## src/rtl/alu_sequencer.sv

```systemverilog
// rtl/alu_sequencer.sv - command FIFO and micro-step sequencer driving the opermux ALU
// Binary: LDB, SWAP, LDA, EXEC; unary: LDA, EXEC; raw: one step. Each step is SETUP then STROBE.
module alu_sequencer #(
   parameter int DEPTH   = 4,
   parameter int ALU_LAT = 1
) (
   input  logic       clk,
   input  logic       reset,
   input  logic       cmd_valid,
   output logic       cmd_ready,
   input  logic [3:0] cmd_op,
   input  logic [7:0] cmd_a,
   input  logic [7:0] cmd_b,
   output logic [3:0] alu_sel,
   output logic [7:0] alu_data,
   output logic       alu_en,
   input  logic [7:0] alu_y,
   output logic       res_valid,
   input  logic       res_ready,
   output logic [7:0] res_data,
   output logic [3:0] res_op,
   output logic       busy,
   output logic [7:0] done_cnt
);

   localparam int AW = (DEPTH > 1) ? $clog2(DEPTH) : 1;
   localparam int LW = (ALU_LAT > 1) ? $clog2(ALU_LAT) : 1;
   localparam logic [AW:0]   FULL_CNT = (AW+1)'(DEPTH);
   localparam logic [AW:0]   PTR_ONE  = (AW+1)'(1);
   localparam logic [LW-1:0] LAT_LAST = LW'(ALU_LAT - 1);
   localparam logic [1:0]    CL_BIN = 2'd0, CL_UN = 2'd1, CL_RAW = 2'd2;

   typedef enum logic [2:0] {
      S_IDLE, S_LDB, S_SWAP, S_LDA, S_EXEC, S_WAIT, S_HOLD, S_RAW
   } state_t;

   function automatic logic [1:0] op_class(input logic [3:0] op);
      case (op)
         4'h2, 4'h3, 4'hB, 4'hC: op_class = CL_UN;
         4'hD, 4'hE, 4'hF:       op_class = CL_RAW;
         default:                op_class = CL_BIN;
      endcase
   endfunction

   logic [19:0]   fifo_mem [DEPTH];
   logic [AW:0]   wr_ptr_q, rd_ptr_q;
   logic [AW:0]   fill;
   logic          full, empty, push, pop;
   logic [19:0]   head;

   state_t        state_q, state_d;
   logic          phase_q, phase_d;
   logic [LW-1:0] wait_q, wait_d;
   logic [3:0]    op_q, op_d;
   logic [7:0]    a_q, a_d, b_q, b_d;
   logic [3:0]    sel_q, sel_d;
   logic [7:0]    data_q, data_d;
   logic          en_q, en_d;
   logic          res_valid_q, res_valid_d;
   logic [7:0]    res_data_q, res_data_d;
   logic [3:0]    res_op_q, res_op_d;
   logic [7:0]    done_q, done_d;

   assign fill  = wr_ptr_q - rd_ptr_q;
   assign full  = (fill == FULL_CNT);
   assign empty = (wr_ptr_q == rd_ptr_q);
   assign push  = cmd_valid && !full;
   assign head  = fifo_mem[rd_ptr_q[AW-1:0]];

   always_ff @(posedge clk) begin
      if (push) fifo_mem[wr_ptr_q[AW-1:0]] <= {cmd_op, cmd_a, cmd_b};
   end

   always_comb begin
      state_d     = state_q;
      phase_d     = phase_q;
      wait_d      = wait_q;
      op_d        = op_q;
      a_d         = a_q;
      b_d         = b_q;
      sel_d       = sel_q;
      data_d      = data_q;
      en_d        = 1'b0;
      res_valid_d = res_valid_q;
      res_data_d  = res_data_q;
      res_op_d    = res_op_q;
      done_d      = done_q;
      pop         = 1'b0;
      case (state_q)
         S_IDLE: begin
            if (!empty) begin
               pop              = 1'b1;
               {op_d, a_d, b_d} = head;
               phase_d          = 1'b0;
               case (op_class(head[19:16]))
                  CL_BIN: begin
                     state_d = S_LDB;
                     sel_d   = 4'hF;
                     data_d  = head[7:0];
                  end
                  CL_UN: begin
                     state_d = S_LDA;
                     sel_d   = 4'hF;
                     data_d  = head[15:8];
                  end
                  default: begin
                     state_d = S_RAW;
                     sel_d   = head[19:16];
                     data_d  = head[15:8];
                  end
               endcase
            end
         end
         S_LDB, S_SWAP, S_LDA, S_EXEC, S_RAW: begin
            if (!phase_q) begin
               phase_d = 1'b1;
               en_d    = 1'b1;
            end else begin
               // Leaving a step: the next step's SETUP values are loaded here.
               phase_d = 1'b0;
               case (state_q)
                  S_LDB: begin
                     state_d = S_SWAP;
                     sel_d   = 4'hE;
                     data_d  = 8'h00;
                  end
                  S_SWAP: begin
                     state_d = S_LDA;
                     sel_d   = 4'hF;
                     data_d  = a_q;
                  end
                  S_LDA: begin
                     state_d = S_EXEC;
                     sel_d   = op_q;
                     data_d  = 8'h00;
                  end
                  S_EXEC: begin
                     state_d = S_WAIT;
                     wait_d  = '0;
                  end
                  default: state_d = S_IDLE;
               endcase
            end
         end
         S_WAIT: begin
            if (wait_q == LAT_LAST) begin
               res_valid_d = 1'b1;
               res_data_d  = alu_y;
               res_op_d    = op_q;
               done_d      = done_q + 8'd1;
               state_d     = S_HOLD;
            end else begin
               wait_d = wait_q + LW'(1);
            end
         end
         S_HOLD: begin
            if (res_ready) begin
               res_valid_d = 1'b0;
               state_d     = S_IDLE;
            end
         end
         default: state_d = S_IDLE;
      endcase
   end

   always_ff @(posedge clk or negedge reset) begin
      if (!reset) begin
         wr_ptr_q    <= '0;
         rd_ptr_q    <= '0;
         state_q     <= S_IDLE;
         phase_q     <= 1'b0;
         wait_q      <= '0;
         op_q        <= 4'h0;
         a_q         <= 8'h00;
         b_q         <= 8'h00;
         sel_q       <= 4'h0;
         data_q      <= 8'h00;
         en_q        <= 1'b0;
         res_valid_q <= 1'b0;
         res_data_q  <= 8'h00;
         res_op_q    <= 4'h0;
         done_q      <= 8'h00;
      end else begin
         if (push) wr_ptr_q <= wr_ptr_q + PTR_ONE;
         if (pop)  rd_ptr_q <= rd_ptr_q + PTR_ONE;
         state_q     <= state_d;
         phase_q     <= phase_d;
         wait_q      <= wait_d;
         op_q        <= op_d;
         a_q         <= a_d;
         b_q         <= b_d;
         sel_q       <= sel_d;
         data_q      <= data_d;
         en_q        <= en_d;
         res_valid_q <= res_valid_d;
         res_data_q  <= res_data_d;
         res_op_q    <= res_op_d;
         done_q      <= done_d;
      end
   end

   assign cmd_ready = !full;
   assign alu_sel   = sel_q;
   assign alu_data  = data_q;
   assign alu_en    = en_q;
   assign res_valid = res_valid_q;
   assign res_data  = res_data_q;
   assign res_op    = res_op_q;
   assign done_cnt  = done_q;
   assign busy      = !empty || (state_q != S_IDLE);

endmodule
```

## config.mk

```make
export PLATFORM = ihp-sg13g2
export DESIGN_NAME = alu_sequencer
export DESIGN_NICKNAME = d
export VERILOG_FILES = /design/src/rtl/alu_sequencer.sv
export SDC_FILE = /design/constraint.sdc
export NUM_CORES = 1
export LEC_CHECK = 0
export ABC_AREA = 1
export BUFFER_PORTS_ARGS = -buffer_cell sg13g2_buf_2
export CORE_MARGIN = 20
export CORE_UTILIZATION = 40
export CTS_BUF_LIST = sg13g2_buf_16
export DETAILED_ROUTE_END_ITERATION = 10
export PLACE_DENSITY = 0.62
export SKIP_LAST_GASP = 1
export SLEW_MARGIN = 20
export SYNTH_ARGS = -nofsm -noshare
export SYNTH_HDL_FRONTEND = slang
export SYNTH_SLANG_ARGS = --single-unit
```

## constraint.sdc

```tcl
create_clock -name clk -period 2.7 [get_ports clk]
set_input_delay 0.135 -clock clk [delete_from_list [all_inputs] [get_ports clk]]
set_output_delay 0.135 -clock clk [all_outputs]
set_load 0.01 [all_outputs]
```

# Word-level counts from Yosys, hierarchy flattened

Memory sizes are Yosys's and may differ from the RTL's.
Cells that the tools add are included.

Flip-flop bits (word level): 57
Bits in writable memories: 80
Bits of input ports: 32
Output and inout port bits: 36
Logic and storage cells: 104
Memories: 1

Memories:

| name     | depth | width | rd ports | clocked after memory_dff | write ports | line | RTL |
|---|---|---|---|---|---|---|---|
| fifo_mem | 4     | 20    | 1        | 0                        | 1           | 45   | `logic [19:0] fifo_mem [DEPTH];` |

$add $sub $neg: 5
Equality and inequality tests: 24
Mux-type cells: 35
Bitwise logic cells: 2
Reduce and logical (&&, ||, !) cells: 23

Operator list:

| operator                                       | number |
|---|---|
| one-hot mux 8 bit (2 select lines)             | 2 |
| two-way mux 8 bit                              | 3 |
| one-hot mux 3 bit (4 select lines)             | 2 |
| == test 4 bit (second input constant)          | 5 |
| == test 3 bit (second input constant)          | 5 |
| two-way mux 1 bit                              | 12 |
| two-way mux 3 bit                              | 4 |
| two-way mux 4 bit                              | 3 |
| one-hot mux 4 bit (3 select lines)             | 1 |
| AND reduction 4 bit                            | 3 |
| != test 2 bit (second input constant)          | 5 |
| adder 8 x 1 -> 8 bit (second input constant)   | 1 |
| == test 4 x 2 -> 1 bit (second input constant) | 2 |
| one-hot mux 4 bit (2 select lines)             | 1 |
| adder 3 x 1 -> 3 bit (second input constant)   | 2 |
| == test 3 x 2 -> 1 bit (second input constant) | 2 |
| one-hot mux 1 bit (2 select lines)             | 3 |
| one-hot mux 3 bit (2 select lines)             | 1 |
| AND reduction 2 bit                            | 3 |
| AND reduction 3 bit                            | 2 |
| nonzero test 2 bit                             | 3 |
| OR reduction 5 bit                             | 1 |
| two-way mux 2 bit                              | 2 |
| != test 4 bit (second input constant)          | 1 |
| other kinds (17)                               | 20 |

# Depth between registers and ports, before layout

Gate-level depths: netlist (run 1).
An unclocked memory read counts as a cell.

Word-level depth: 11
Mapped depth: 12

# Worst setup path after synthesis (run 1)

OpenSTA, ideal clock, no wires.

Kind: flip-flop to flip-flop
From: reg state_q[0]
To: reg done_q[7] (netlist: done_cnt[7])
Arrival: 1.069 ns
Data required time: 2.577 ns
Slack: 1.508 ns
Stages on the path, launching flop included: 13
Path buffers: 2
Cell sequence: dfrbpq_1 -> buf_16 -> inv_8 -> nor2_2 -> nand2_2 -> buf_8 -> nor2b_2 -> nand2_2 -> nor2b_2 -> nand3_1 -> nor2b_2 -> nand2_2 -> xnor2_1

Word-level cells in the longest chain between the ends: 2

RTL lines:

| element                              | line | RTL |
|---|---|---|
| start, declared                      | 51   | `state_t state_q, state_d;` |
| start signal, assigned               | 186  | `state_q <= state_d;` |
| == test 3 bit                        | 89   | `case (state_q)` |
| AND reduction 2 bit (no source line) | -    |  |
| end signal, assigned                 | 198  | `done_q <= done_d;` |
| end, declared                        | 62   | `logic [7:0] done_q, done_d;` |

No other way between the ends.
A chain may end at the register's enable or synchronous reset.

# Worst setup path in the final report (run 1)

From: reg rd_ptr_q[0]
To: mem fifo_mem[0][9]

Word-level cells in the longest chain between the ends: 6

RTL lines:

| element                                 | line | RTL |
|---|---|---|
| start, declared                         | 46   | `logic [AW:0] wr_ptr_q, rd_ptr_q;` |
| start signal, assigned                  | 185  | `if (pop) rd_ptr_q <= rd_ptr_q + PTR_ONE;` |
| subtractor 3 bit                        | 64   | `assign fill = wr_ptr_q - rd_ptr_q;` |
| == test 3 bit                           | 65   | `assign full = (fill == FULL_CNT);` |
| zero test 1 bit                         | 67   | `assign push = cmd_valid && !full;` |
| logical AND 1 bit                       | 67   |  |
| two-way mux 1 bit                       | 71   | `if (push) fifo_mem[wr_ptr_q[AW-1:0]] <= {cmd_op, cmd_a, cmd_b};` |
| two-way mux 1 bit (implied by the code) | 71   |  |
| end, declared                           | 45   |  |

No other way between the ends.

==> metrics, run 1 <==
antenna violations before repair 0; Setup Skew 3.57 ps; pin count of the biggest net entering global routing 17; fin. max-slew vios 0; CP required between 2000 and 3000 ps; final layout net count 901; Post-CTS Setup Bufs 0; commonest non-fill, non-tap cell in the layout dfrbpq_1; XOR/XNOR Fraction of Synth Area 0.0151; cell with the largest stage delay on the worst path nand3_1; Initial Util 0.410; worst-path fanout max 8; drt via density between 5 and 6; RSZ-0062 raised after global routing false; Cell Area, Synth 11600 um2; area share of and/or/nand/nor cells after synthesis 0.157; # fillers 1539; clock tree root buffer cell buf_16; Yosys warning count 1; CTS H-tree depth 5; Peak Freq 570 MHz; synthesized flop and latch total 136; TritonRoute pass-1 iters 4; die width 210 um; Clock Tree Buf Depth 3; hold buffer count at cts 0; clk slew on worst S/H paths about 20 ps; Hold Crit Class primary input to asynchronous set/reset pin; violated checks fanout limit; vias in the first global route 5011; FF-to-FF setup slack 950 ps; Skew-Pair Late Insertion Delay 280 ps; Critical Path AT between 1500 and 2000 ps; drt initial violations around 150; Worst Max-Slew Pin Slew 403 ps; total chip power 10.1 mW; die area 44100 um2; TritonCTS buffer count 49; Final GP Congestion 0.541; total number of vias 4784; I/O Pins 68; Final TNS setup 0 ps; compound-gate portion of the synthesized area 0.142; final hold vios 0; post-synthesis mux area share 0.0188; Pleak 957 nW; first-pass GRT wire length approximately 32 mm; min Tclk post-route 1750 ps; crit-path max cell delay ~340 ps; Final setup viols 0; Area Growth Syn to Fin 27.5%; final WL 20.2 mm; number of distinct library cells after synthesis 32; Remaining DRCs 0; pins over their fanout limit 1; clock sink count 136; tap cell count 0; FP Rows 44; power per cell area 686 nW/um2; routed len/inst about 23 um; diodes inserted 0; global-route usage over all layers 0.0620; Setup crit end kind flip-flop; fin crit share 0.649; combinational family with the most area after synthesis simple AND/OR/NAND/NOR gates; TritonCTS clock tree built; Syn Inst Count 657; WS Path Type flip-flop to flip-flop; CP Cell Sequence a22oi_1 > and2_1 > nand2b_1 > nand2_2 > inv_1 > nand3_1 > buf_1 > buf_1 > o21ai_1; total gr overflow 0; max cap viols 0; Rel. slew slack 0.839; worst vdd ir about 10000 uV; post_cts resized 0; core area 28200 um2; status finished, violations left; share of the yosys chip area belonging to registers 0.576; Port-buffer cells 67; antenna-violating nets left 0; Critical Path Most Common Cell buf_1; most frequent cells in the layout dfrbpq_1, o21ai_1, nand2_1; share of cells above drive strength 1 0.165; CP Launch Type flip-flop; Avg Inst Size Synth 17.6 um2; dpl hpwl 15.0 mm; die height 210 um
## report_power, final
group          internal (mW)  switching, mW
Combinational          0.889           1.37
Clock                   2.63          0.881
Sequential              4.00          0.337
Total                   7.52           2.58
## layer usage
| layer | up-vias | global-route usage | routed length, um |
|---|---|---|---|
| Metal5 | - | 0 | 0 |
| Metal4 | 0 | 0 | 204 |
| Metal3 | 40 | 0.108 | 9690 |
| Metal2 | 2106 | 0.143 | 10300 |
| Metal1 | 2638 | - | - |
## worst max-delay path, delay by kind of cell, from the launching register on
family                 cells  cell delay, ps
AOI/OAI and AO/OA          2             260
DFF                        1             300
and+or+nand+nor            4             570
buffers and inverters      3             470
## metrics by stage
| step | std cells | setup WS (ps) | hold WS [ps] | instance area (um2) | util |
|---|---|---|---|---|---|
| 6_report | 875 | 947 | 39.7 | 14700 | 0.523 |
| 3_5_place_dp | 818 | 960 | 279 | 12500 | 0.442 |
| 2_1_floorplan | 736 | 1510 | 232 | 12100 | - |
| 5_1_grt | 875 | 775 | 17.8 | 14700 | 0.523 |
| 4_1_cts | 875 | 940 | 19.0 | 14700 | 0.523 |
| 3_3_place_gp | 818 | 999 | 272 | 12500 | 0.442 |
## cells in the mapped netlist, drive strengths merged
cell type / number / share of area
a21o: 1 / 0.0011
a21oi: 38 / 0.030
a221oi: 8 / 0.010
a22oi: 10 / 0.0094
and2: 2 / 0.0016
buf: 41 / 0.059
dfrbpq: 136 / 0.58
inv: 60 / 0.031
mux2: 12 / 0.019
nand2: 126 / 0.083
nand2b: 4 / 0.0036
nand3: 27 / 0.021
nand4: 2 / 0.0019
nor2: 31 / 0.021
nor2b: 19 / 0.016
nor3: 10 / 0.0085
o21ai: 117 / 0.092
tiehi: 1 / 0.00063
xnor2: 8 / 0.010
xor2: 4 / 0.0050
## path summary, 6_finish.rpt
path / start / end / depth (start not counted)
min in group clk: alu_y[4] / res_data[4]$_DFFE_PN0P_ / 2
setup reg to reg: rd_ptr_q[0]$_DFFE_PN0P_ / fifo_mem[0][9]$_DFFE_PP_ / 9
hold / removal: reset / res_op[0]$_DFFE_PN0P_ / 1
max in group asynchronous: reset / a_q[6]$_DFFE_PN0P_ / 4
hold reg to reg: rd_ptr_q[2]$_DFFE_PN0P_ / rd_ptr_q[2]$_DFFE_PN0P_ / 1
setup / recovery: rd_ptr_q[0]$_DFFE_PN0P_ / fifo_mem[0][9]$_DFFE_PP_ / 9
## state kept, by name, summed over array words and instances (netlist names)
signal and count:
alu_en 1, res_op 4, alu_sel 4, state_q 3, fifo_mem 80, res_valid 1, a_q 8, phase_q 1
res_data 8, op_q 4, alu_data 8, done_cnt 8, wr_ptr_q 3, rd_ptr_q 3
## area by class of cell
| cell class | instances | area [um2] | area share |
|---|---|---|---|
| Tie cell | 80 | 581 | 0.0394 |
| Multi-Input combinational cell | 419 | 3840 | 0.261 |
| Inverter | 60 | 361 | 0.0245 |
| Timing Repair Buffer | 123 | 1020 | 0.0690 |
| Sequential cell | 136 | 6660 | 0.452 |
| Clock inverter | 8 | 43.5 | 0.00296 |
| Clock buffer | 49 | 2220 | 0.151 |
## logic make-up (layout without fill, tap and decap cells)
logic type             Yosys count  in the layout
AO/OA/AOI/OAI                  174            174
buffers and inverters          101            240
other                            1             80
multiplexers                    12             12
XOR/XNOR                        12             12
flip-flops                     136            136
AND/OR/NAND/NOR                221            221
Power figures use the tool's default switching activity.
==> inputs of run 2 (changes only) <==
--- a/config.mk
+++ b/config.mk
@@ -11,7 +11,7 @@
 export CORE_UTILIZATION = 40
 export CTS_BUF_LIST = sg13g2_buf_16
 export DETAILED_ROUTE_END_ITERATION = 10
-export PLACE_DENSITY = 0.62
+export PLACE_DENSITY = 0.65
 export SKIP_LAST_GASP = 1
 export SLEW_MARGIN = 20
 export SYNTH_ARGS = -nofsm -noshare
==> constraint.sdc (replaced) <==
create_clock -name clk -period 1.48 [get_ports clk]
set_input_delay 0.074 -clock clk [delete_from_list [all_inputs] [get_ports clk]]
set_output_delay 0.074 -clock clk [all_outputs]
set_load 0.01 [all_outputs]
==> metrics, run 2 (same netlist as run 1, synthesis figures left out) <==
Sequential Area 6670 um2 (about the same); min Tclk post-route 1410 ps (-340 ps); power per cell area 1240 nW/um2 (+81%); Port-buffer cells 67 (unchanged); share of cells above drive strength 1 0.190 (+0.0251); clk slew on worst S/H paths 20 ps (about the same); Remaining DRCs 0 (unchanged); Core Util, Final 0.540 (+0.0171); total gr overflow 0 (unchanged); CP required 1640 ps (-1210 ps); TritonRoute pass-1 iters 4 (unchanged); most frequent cells in the layout dfrbpq_1, o21ai_1, nand2_1; violated checks fanout limit; Rel. slew slack 0.893 (+0.0540); routed len/inst 23.7 um (+2.9%); antenna violations before repair 0 (unchanged); post-route worst setup slack 67.3 ps (-880 ps); clock tree root buffer cell buf_16; Post-Place Worst Slack -56.2 ps (-1020 ps); max cap viols 0 (unchanged); FP Rows 44 (unchanged); die height 210 um (unchanged); TritonCTS clock tree built; die area 44100 um2 (unchanged); pins over their fanout limit 1 (unchanged); Setup crit end kind flip-flop; Final setup viols 0 (unchanged); fin crit share 0.955 (+0.305); drt initial violations 228 (+54%); CTS H-tree depth 5 (unchanged); RSZ-0062 raised after global routing true; drt via density 5.56 (+1.8%); Final GP Congestion 0.534 (-1.3%); tap cell count 0 (unchanged); area of the multi-input gates 3850 um2 (about the same); Worst Max-Slew Pin Slew 268 ps (-135 ps); CP Launch Type flip-flop; Pleak 931 nW (-2.8%); Non-Filler Cell Area, Final 15200 um2 (+3.3%); dpl hpwl 15.5 mm (+3.5%); final WL 21.6 mm (+7.3%); number of flip-flops under the largest register name 80 (unchanged); Initial Util 0.410 (unchanged); # fillers 1541 (+0.13%); final hold vios 0 (unchanged); Peak Freq 708 MHz (+24%); status finished, violations left; vias in the first global route 5393 (+7.6%); worst vdd ir 47600 uV (+370%); commonest non-fill, non-tap cell in the layout dfrbpq_1; antenna-violating nets left 0 (unchanged); fin. max-slew vios 0 (unchanged); Area Growth Syn to Fin 31.6%; Critical Path AT 1570 ps (-330 ps); Placed Area 12700 um2 (+2.2%); first-pass GRT wire length 34.7 mm (+8.8%); die width 210 um (unchanged); diodes inserted 0 (unchanged); Skew-Pair Late Insertion Delay 290 ps (about the same); Setup Skew 10.9 ps (+7.33 ps); core area 28200 um2 (unchanged); TritonCTS buffer count 49 (unchanged); global-route usage over all layers 0.0676 (+0.00552); Clock Tree Buf Depth 3 (unchanged); total number of vias 5075 (+6.1%); clock sink count 136 (unchanged); final layout net count 938 (+4.1%); WS Path Type flip-flop to flip-flop; I/O Pins 68 (unchanged); total chip power 18.9 mW (+87%); worst-path fanout max 8 (unchanged); pin count of the biggest net entering global routing 17 (unchanged); Hold Crit Class primary input to flip-flop
-- run 2: metrics by stage --
| stage | std cells | hold slack, ps | TNS [ps] |
|---|---|---|---|
| after global routing | 912 | 11.8 | -17.5 |
| after detailed placement | 844 | 272 | -115 |
| after global placement | 844 | 270 | -50.6 |
| after floorplan | 736 | 171 | 0 |
| final | 912 | 32.0 | 0 |
| after CTS | 912 | 21.5 | -3.11 |
-- run 2: layer usage --
| metal | part of all wire | global-route usage | wire [um] | vias to the layer above |
|---|---|---|---|---|
| Metal5 | 0 | 0 | 0 | - |
| Metal4 | 0.011 | 0 | 237 | 0 |
| Metal3 | 0.46 | 0.111 | 9990 | 51 |
| Metal2 | 0.53 | 0.165 | 11400 | 2305 |
| Metal1 | - | - | - | 2719 |
-- run 2: power by group --
group	internal (mW)	switching [mW]
clock network	4.80	1.59
logic	1.87	2.69
registers	7.31	0.611
-- run 2: final timing paths --
| path | start | endpoint | slack [ps] | cells after the start |
|---|---|---|---|---|
| min | cmd_b[6] | fifo_mem[3][6]$_DFFE_PP_ | 30 | 3 |
| max | rd_ptr_q[1]$_DFFE_PN0P_ | alu_data[6]$_DFFE_PN0P_ | 70 | 12 |
| max in group asynchronous | reset | a_q[1]$_DFFE_PN0P_ | 980 | 3 |
| min reg2reg | done_cnt[7]$_DFFE_PN0P_ | done_cnt[7]$_DFFE_PN0P_ | 280 | 1 |
| max reg2reg | rd_ptr_q[1]$_DFFE_PN0P_ | alu_data[6]$_DFFE_PN0P_ | 70 | 12 |
| min in group asynchronous | reset | state_q[1]$_DFFE_PN0P_ | 40 | 1 |
-- run 2: critical path: stages (launching register included) --
cell and delay [ps]:
dfrbpq_1 240, buf_4 160, nand2_2 120, nor2b_1 80, nor2_1 70, nand2_2 60, nand2_1 70, nand2_2 50
nand2_2 70, buf_2 130, nand2_1 50, nand3_1 100, a21oi_1 90
-- run 2: final cells by class --
type                    instances  share of cell area
tie cells                      80              0.0382
clock buffers                  49               0.146
flip-flops and latches        136               0.438
inverters                      60              0.0237
repair buffers                160              0.0980
clock inverters                 8             0.00286
multi-input cells             419               0.253
-- run 2: what timing repair did --
| item | in CTS | in global routing |
|---|---|---|
| gates cloned | 0 | 0 |
| gates resized for setup | 2 | 15 |
| setup buffers | 2 | 0 |
| setup endpoints to repair | 9 | 30 |
| hold endpoints to repair | 9 | 0 |
| hold buffers | 9 | 0 |
==> inputs of run 3 (changes only) <==
--- a/config.mk
+++ b/config.mk
@@ -7,11 +7,13 @@
 export LEC_CHECK = 0
 export ABC_AREA = 1
 export BUFFER_PORTS_ARGS = -buffer_cell sg13g2_buf_2
+export CELL_PAD_IN_SITES_DETAIL_PLACEMENT = 2
+export CELL_PAD_IN_SITES_GLOBAL_PLACEMENT = 2
 export CORE_MARGIN = 20
-export CORE_UTILIZATION = 40
+export CORE_UTILIZATION = 36
 export CTS_BUF_LIST = sg13g2_buf_16
 export DETAILED_ROUTE_END_ITERATION = 10
-export PLACE_DENSITY = 0.65
+export PLACE_DENSITY_LB_ADDON = 0.1
 export SKIP_LAST_GASP = 1
 export SLEW_MARGIN = 20
 export SYNTH_ARGS = -nofsm -noshare
==> metrics, run 3 (same netlist as run 1, synthesis figures left out) <==
status finished, violations left; violated checks fanout limit; final hold vios 0 (unchanged); total number of vias 5194 (+2.3%); Worst Reg-to-Reg Cells 8 (-4); drt via density 5.61 (+0.80%); TritonCTS buffer count 49 (unchanged); die width 219 um (+4.4%); power per cell area 1250 nW/um2 (+0.68%); RSZ-0062 raised after global routing true; dpl hpwl 19.3 mm (+24%); worst hold path depth 3 (unchanged); Final setup viols 0 (unchanged); crit-path max cell delay 230 ps (about the same); pin count of the biggest net entering global routing 17 (unchanged); pins over their fanout limit 1 (unchanged); Worst Max-Slew Pin Slew 262 ps (-6.01 ps); die area 48000 um2 (+8.9%); worst vdd ir 30600 uV (-36%); CP top delay family buffers and inverters; share of cells above drive strength 1 0.210 (+0.0198); die height 219 um (+4.4%); diodes inserted 0 (unchanged); Setup Skew 24.2 ps (+13.3 ps); TritonRoute pass-1 iters 4 (unchanged); area of the multi-input gates 3840 um2 (about the same); Initial Util 0.372 (-0.0379); global-route usage over all layers 0.0725 (+0.00494); tap cell count 0 (unchanged); I/O Pins 68 (unchanged); Clock Tree Buf Depth 3 (unchanged); Final GP Congestion 0.516 (-3.4%); max cap viols 0 (unchanged); min Tclk post-route 1420 ps (+11.0 ps); worst hold slack 41.8 ps (+9.74 ps); Area Growth Syn to Fin 33.7%; Crit path depth 8 (-4); most frequent cells in the layout dfrbpq_1, o21ai_1, nand2_1; antenna-violating nets left 0 (unchanged); total chip power 19.3 mW (+2.3%); WP buf/inv 3 (+1); clk slew on worst S/H paths 20 ps (about the same); Rel. slew slack 0.896 (+0.00240); total gr overflow 0 (unchanged); Critical Path AT 1600 ps (+30 ps); antenna violations before repair 0 (unchanged); number of flip-flops under the largest register name 80 (unchanged); Peak Freq 702 MHz (-0.77%); clock tree root buffer cell buf_16; Final Instance Count excl. Fillers 926 (+1.5%); Port-buffer cells 67 (unchanged); CTS H-tree depth 5 (unchanged); cell with the largest stage delay on the worst path dfrbpq_2; Hold Crit Class primary input to flip-flop; Setup crit end kind flip-flop; final WL 25.6 mm (+18%); final layout net count 952 (+1.5%); clock sink count 136 (unchanged); fin crit share 0.962 (+0.00745); FP Rows 46 (+4.5%); drt initial violations 148 (-35%); Skew-Pair Late Insertion Delay 300 ps (about the same); WS Path Type flip-flop to flip-flop; Post-Place Worst Slack -43.6 ps (+12.6 ps); Metal4 wire len 104 um (-56%); wire length on Metal2 14.2 mm (+24%); first-pass GRT wire length 40.1 mm (+16%); Sequential Area 6670 um2 (about the same); core area 31000 um2 (+10%); post-route worst setup slack 56.2 ps (-11.0 ps); CP required 1650 ps (about the same); placed cells 849 (+0.59%); worst-path fanout max 8 (unchanged); vias in the first global route 5879 (+9.0%); fin. max-slew vios 0 (unchanged); Remaining DRCs 0 (unchanged); # fillers 1937 (+26%); commonest non-fill, non-tap cell in the layout dfrbpq_1; routed len/inst 27.6 um (+16%); CP Cell Sequence buf_4 > buf_1 > buf_1 > a21oi_1 > a221oi_1 > nand2_1 > nand3_1 > a21oi_1; TritonCTS clock tree built; Metal3 wire len 11.3 mm (+13%); Pleak 1080 nW (+16%); CP Launch Type flip-flop
run 3: cell count changes in the layout (fill, tap and decap cells not counted), sizes merged:
cell / delta
buf: +8
dlygate4sd3: +6
run 3: final timing paths:
kind / startpoint / end / slack, ps
worst max-delay path: rd_ptr_q[0]$_DFFE_PN0P_ / alu_data[2]$_DFFE_PN0P_ / 60
worst min-delay path: cmd_op[3] / fifo_mem[2][19]$_DFFE_PP_ / 40
worst max register to register: rd_ptr_q[0]$_DFFE_PN0P_ / alu_data[2]$_DFFE_PN0P_ / 60
worst min register to register: done_cnt[7]$_DFFE_PN0P_ / done_cnt[7]$_DFFE_PN0P_ / 280
max in group asynchronous: reset / wr_ptr_q[1]$_DFFE_PN0P_ / 630
min in group asynchronous: reset / res_data[1]$_DFFE_PN0P_ / 400
run 3: routing by layer:
layer   vias up  global-route usage  part of all wire
Metal5        -                   0                 0
Metal4        0            0.000459            0.0041
Metal3       22               0.115              0.44
Metal2     2424               0.182              0.55
Metal1     2748                   -                 -
run 3: area by class of cell:
class,instances,share of cell area
Sequential cell,136,0.432
Inverter,60,0.0237
Clock inverter,8,0.00282
Multi-Input combinational cell,419,0.249
Timing Repair Buffer,174,0.112
Clock buffer,49,0.144
Tie cell,80,0.0376
run 3: worst reg2reg max path: stages, from the launching register on:
cell,delay (ps)
dfrbpq_2,230
buf_4,140
buf_1,210
buf_1,210
a21oi_1,130
a221oi_1,170
nand2_1,100
nand3_1,70
a21oi_1,60
run 3: where the power goes:
part	internal (mW)	switching, mW
Sequential	7.32	0.642
Clock	4.80	1.64
Combinational	2.01	2.88
Total	14.1	5.17
run 3: repair_timing:
| action | 4_1_cts | 5_1_grt |
|---|---|---|
| pin swaps | 0 | 2 |
| hold buffers | 9 | 6 |
| gates resized for setup | 6 | 38 |
| setup endpoints to repair | 10 | 91 |
| setup buffers | 0 | 5 |
| hold endpoints to repair | 9 | 10 |
run 3: per-stage QoR:
| step | TNS [ps] | instance area [um2] | util |
|---|---|---|---|
| after floorplan | 0 | 12100 | - |
| final | 0 | 15500 | 0.498 |
| after global routing | -75.9 | 15500 | 0.498 |
| after global placement | 0 | 12800 | 0.411 |
| after CTS | 0 | 15200 | 0.490 |
| after detailed placement | -202 | 12800 | 0.411 |
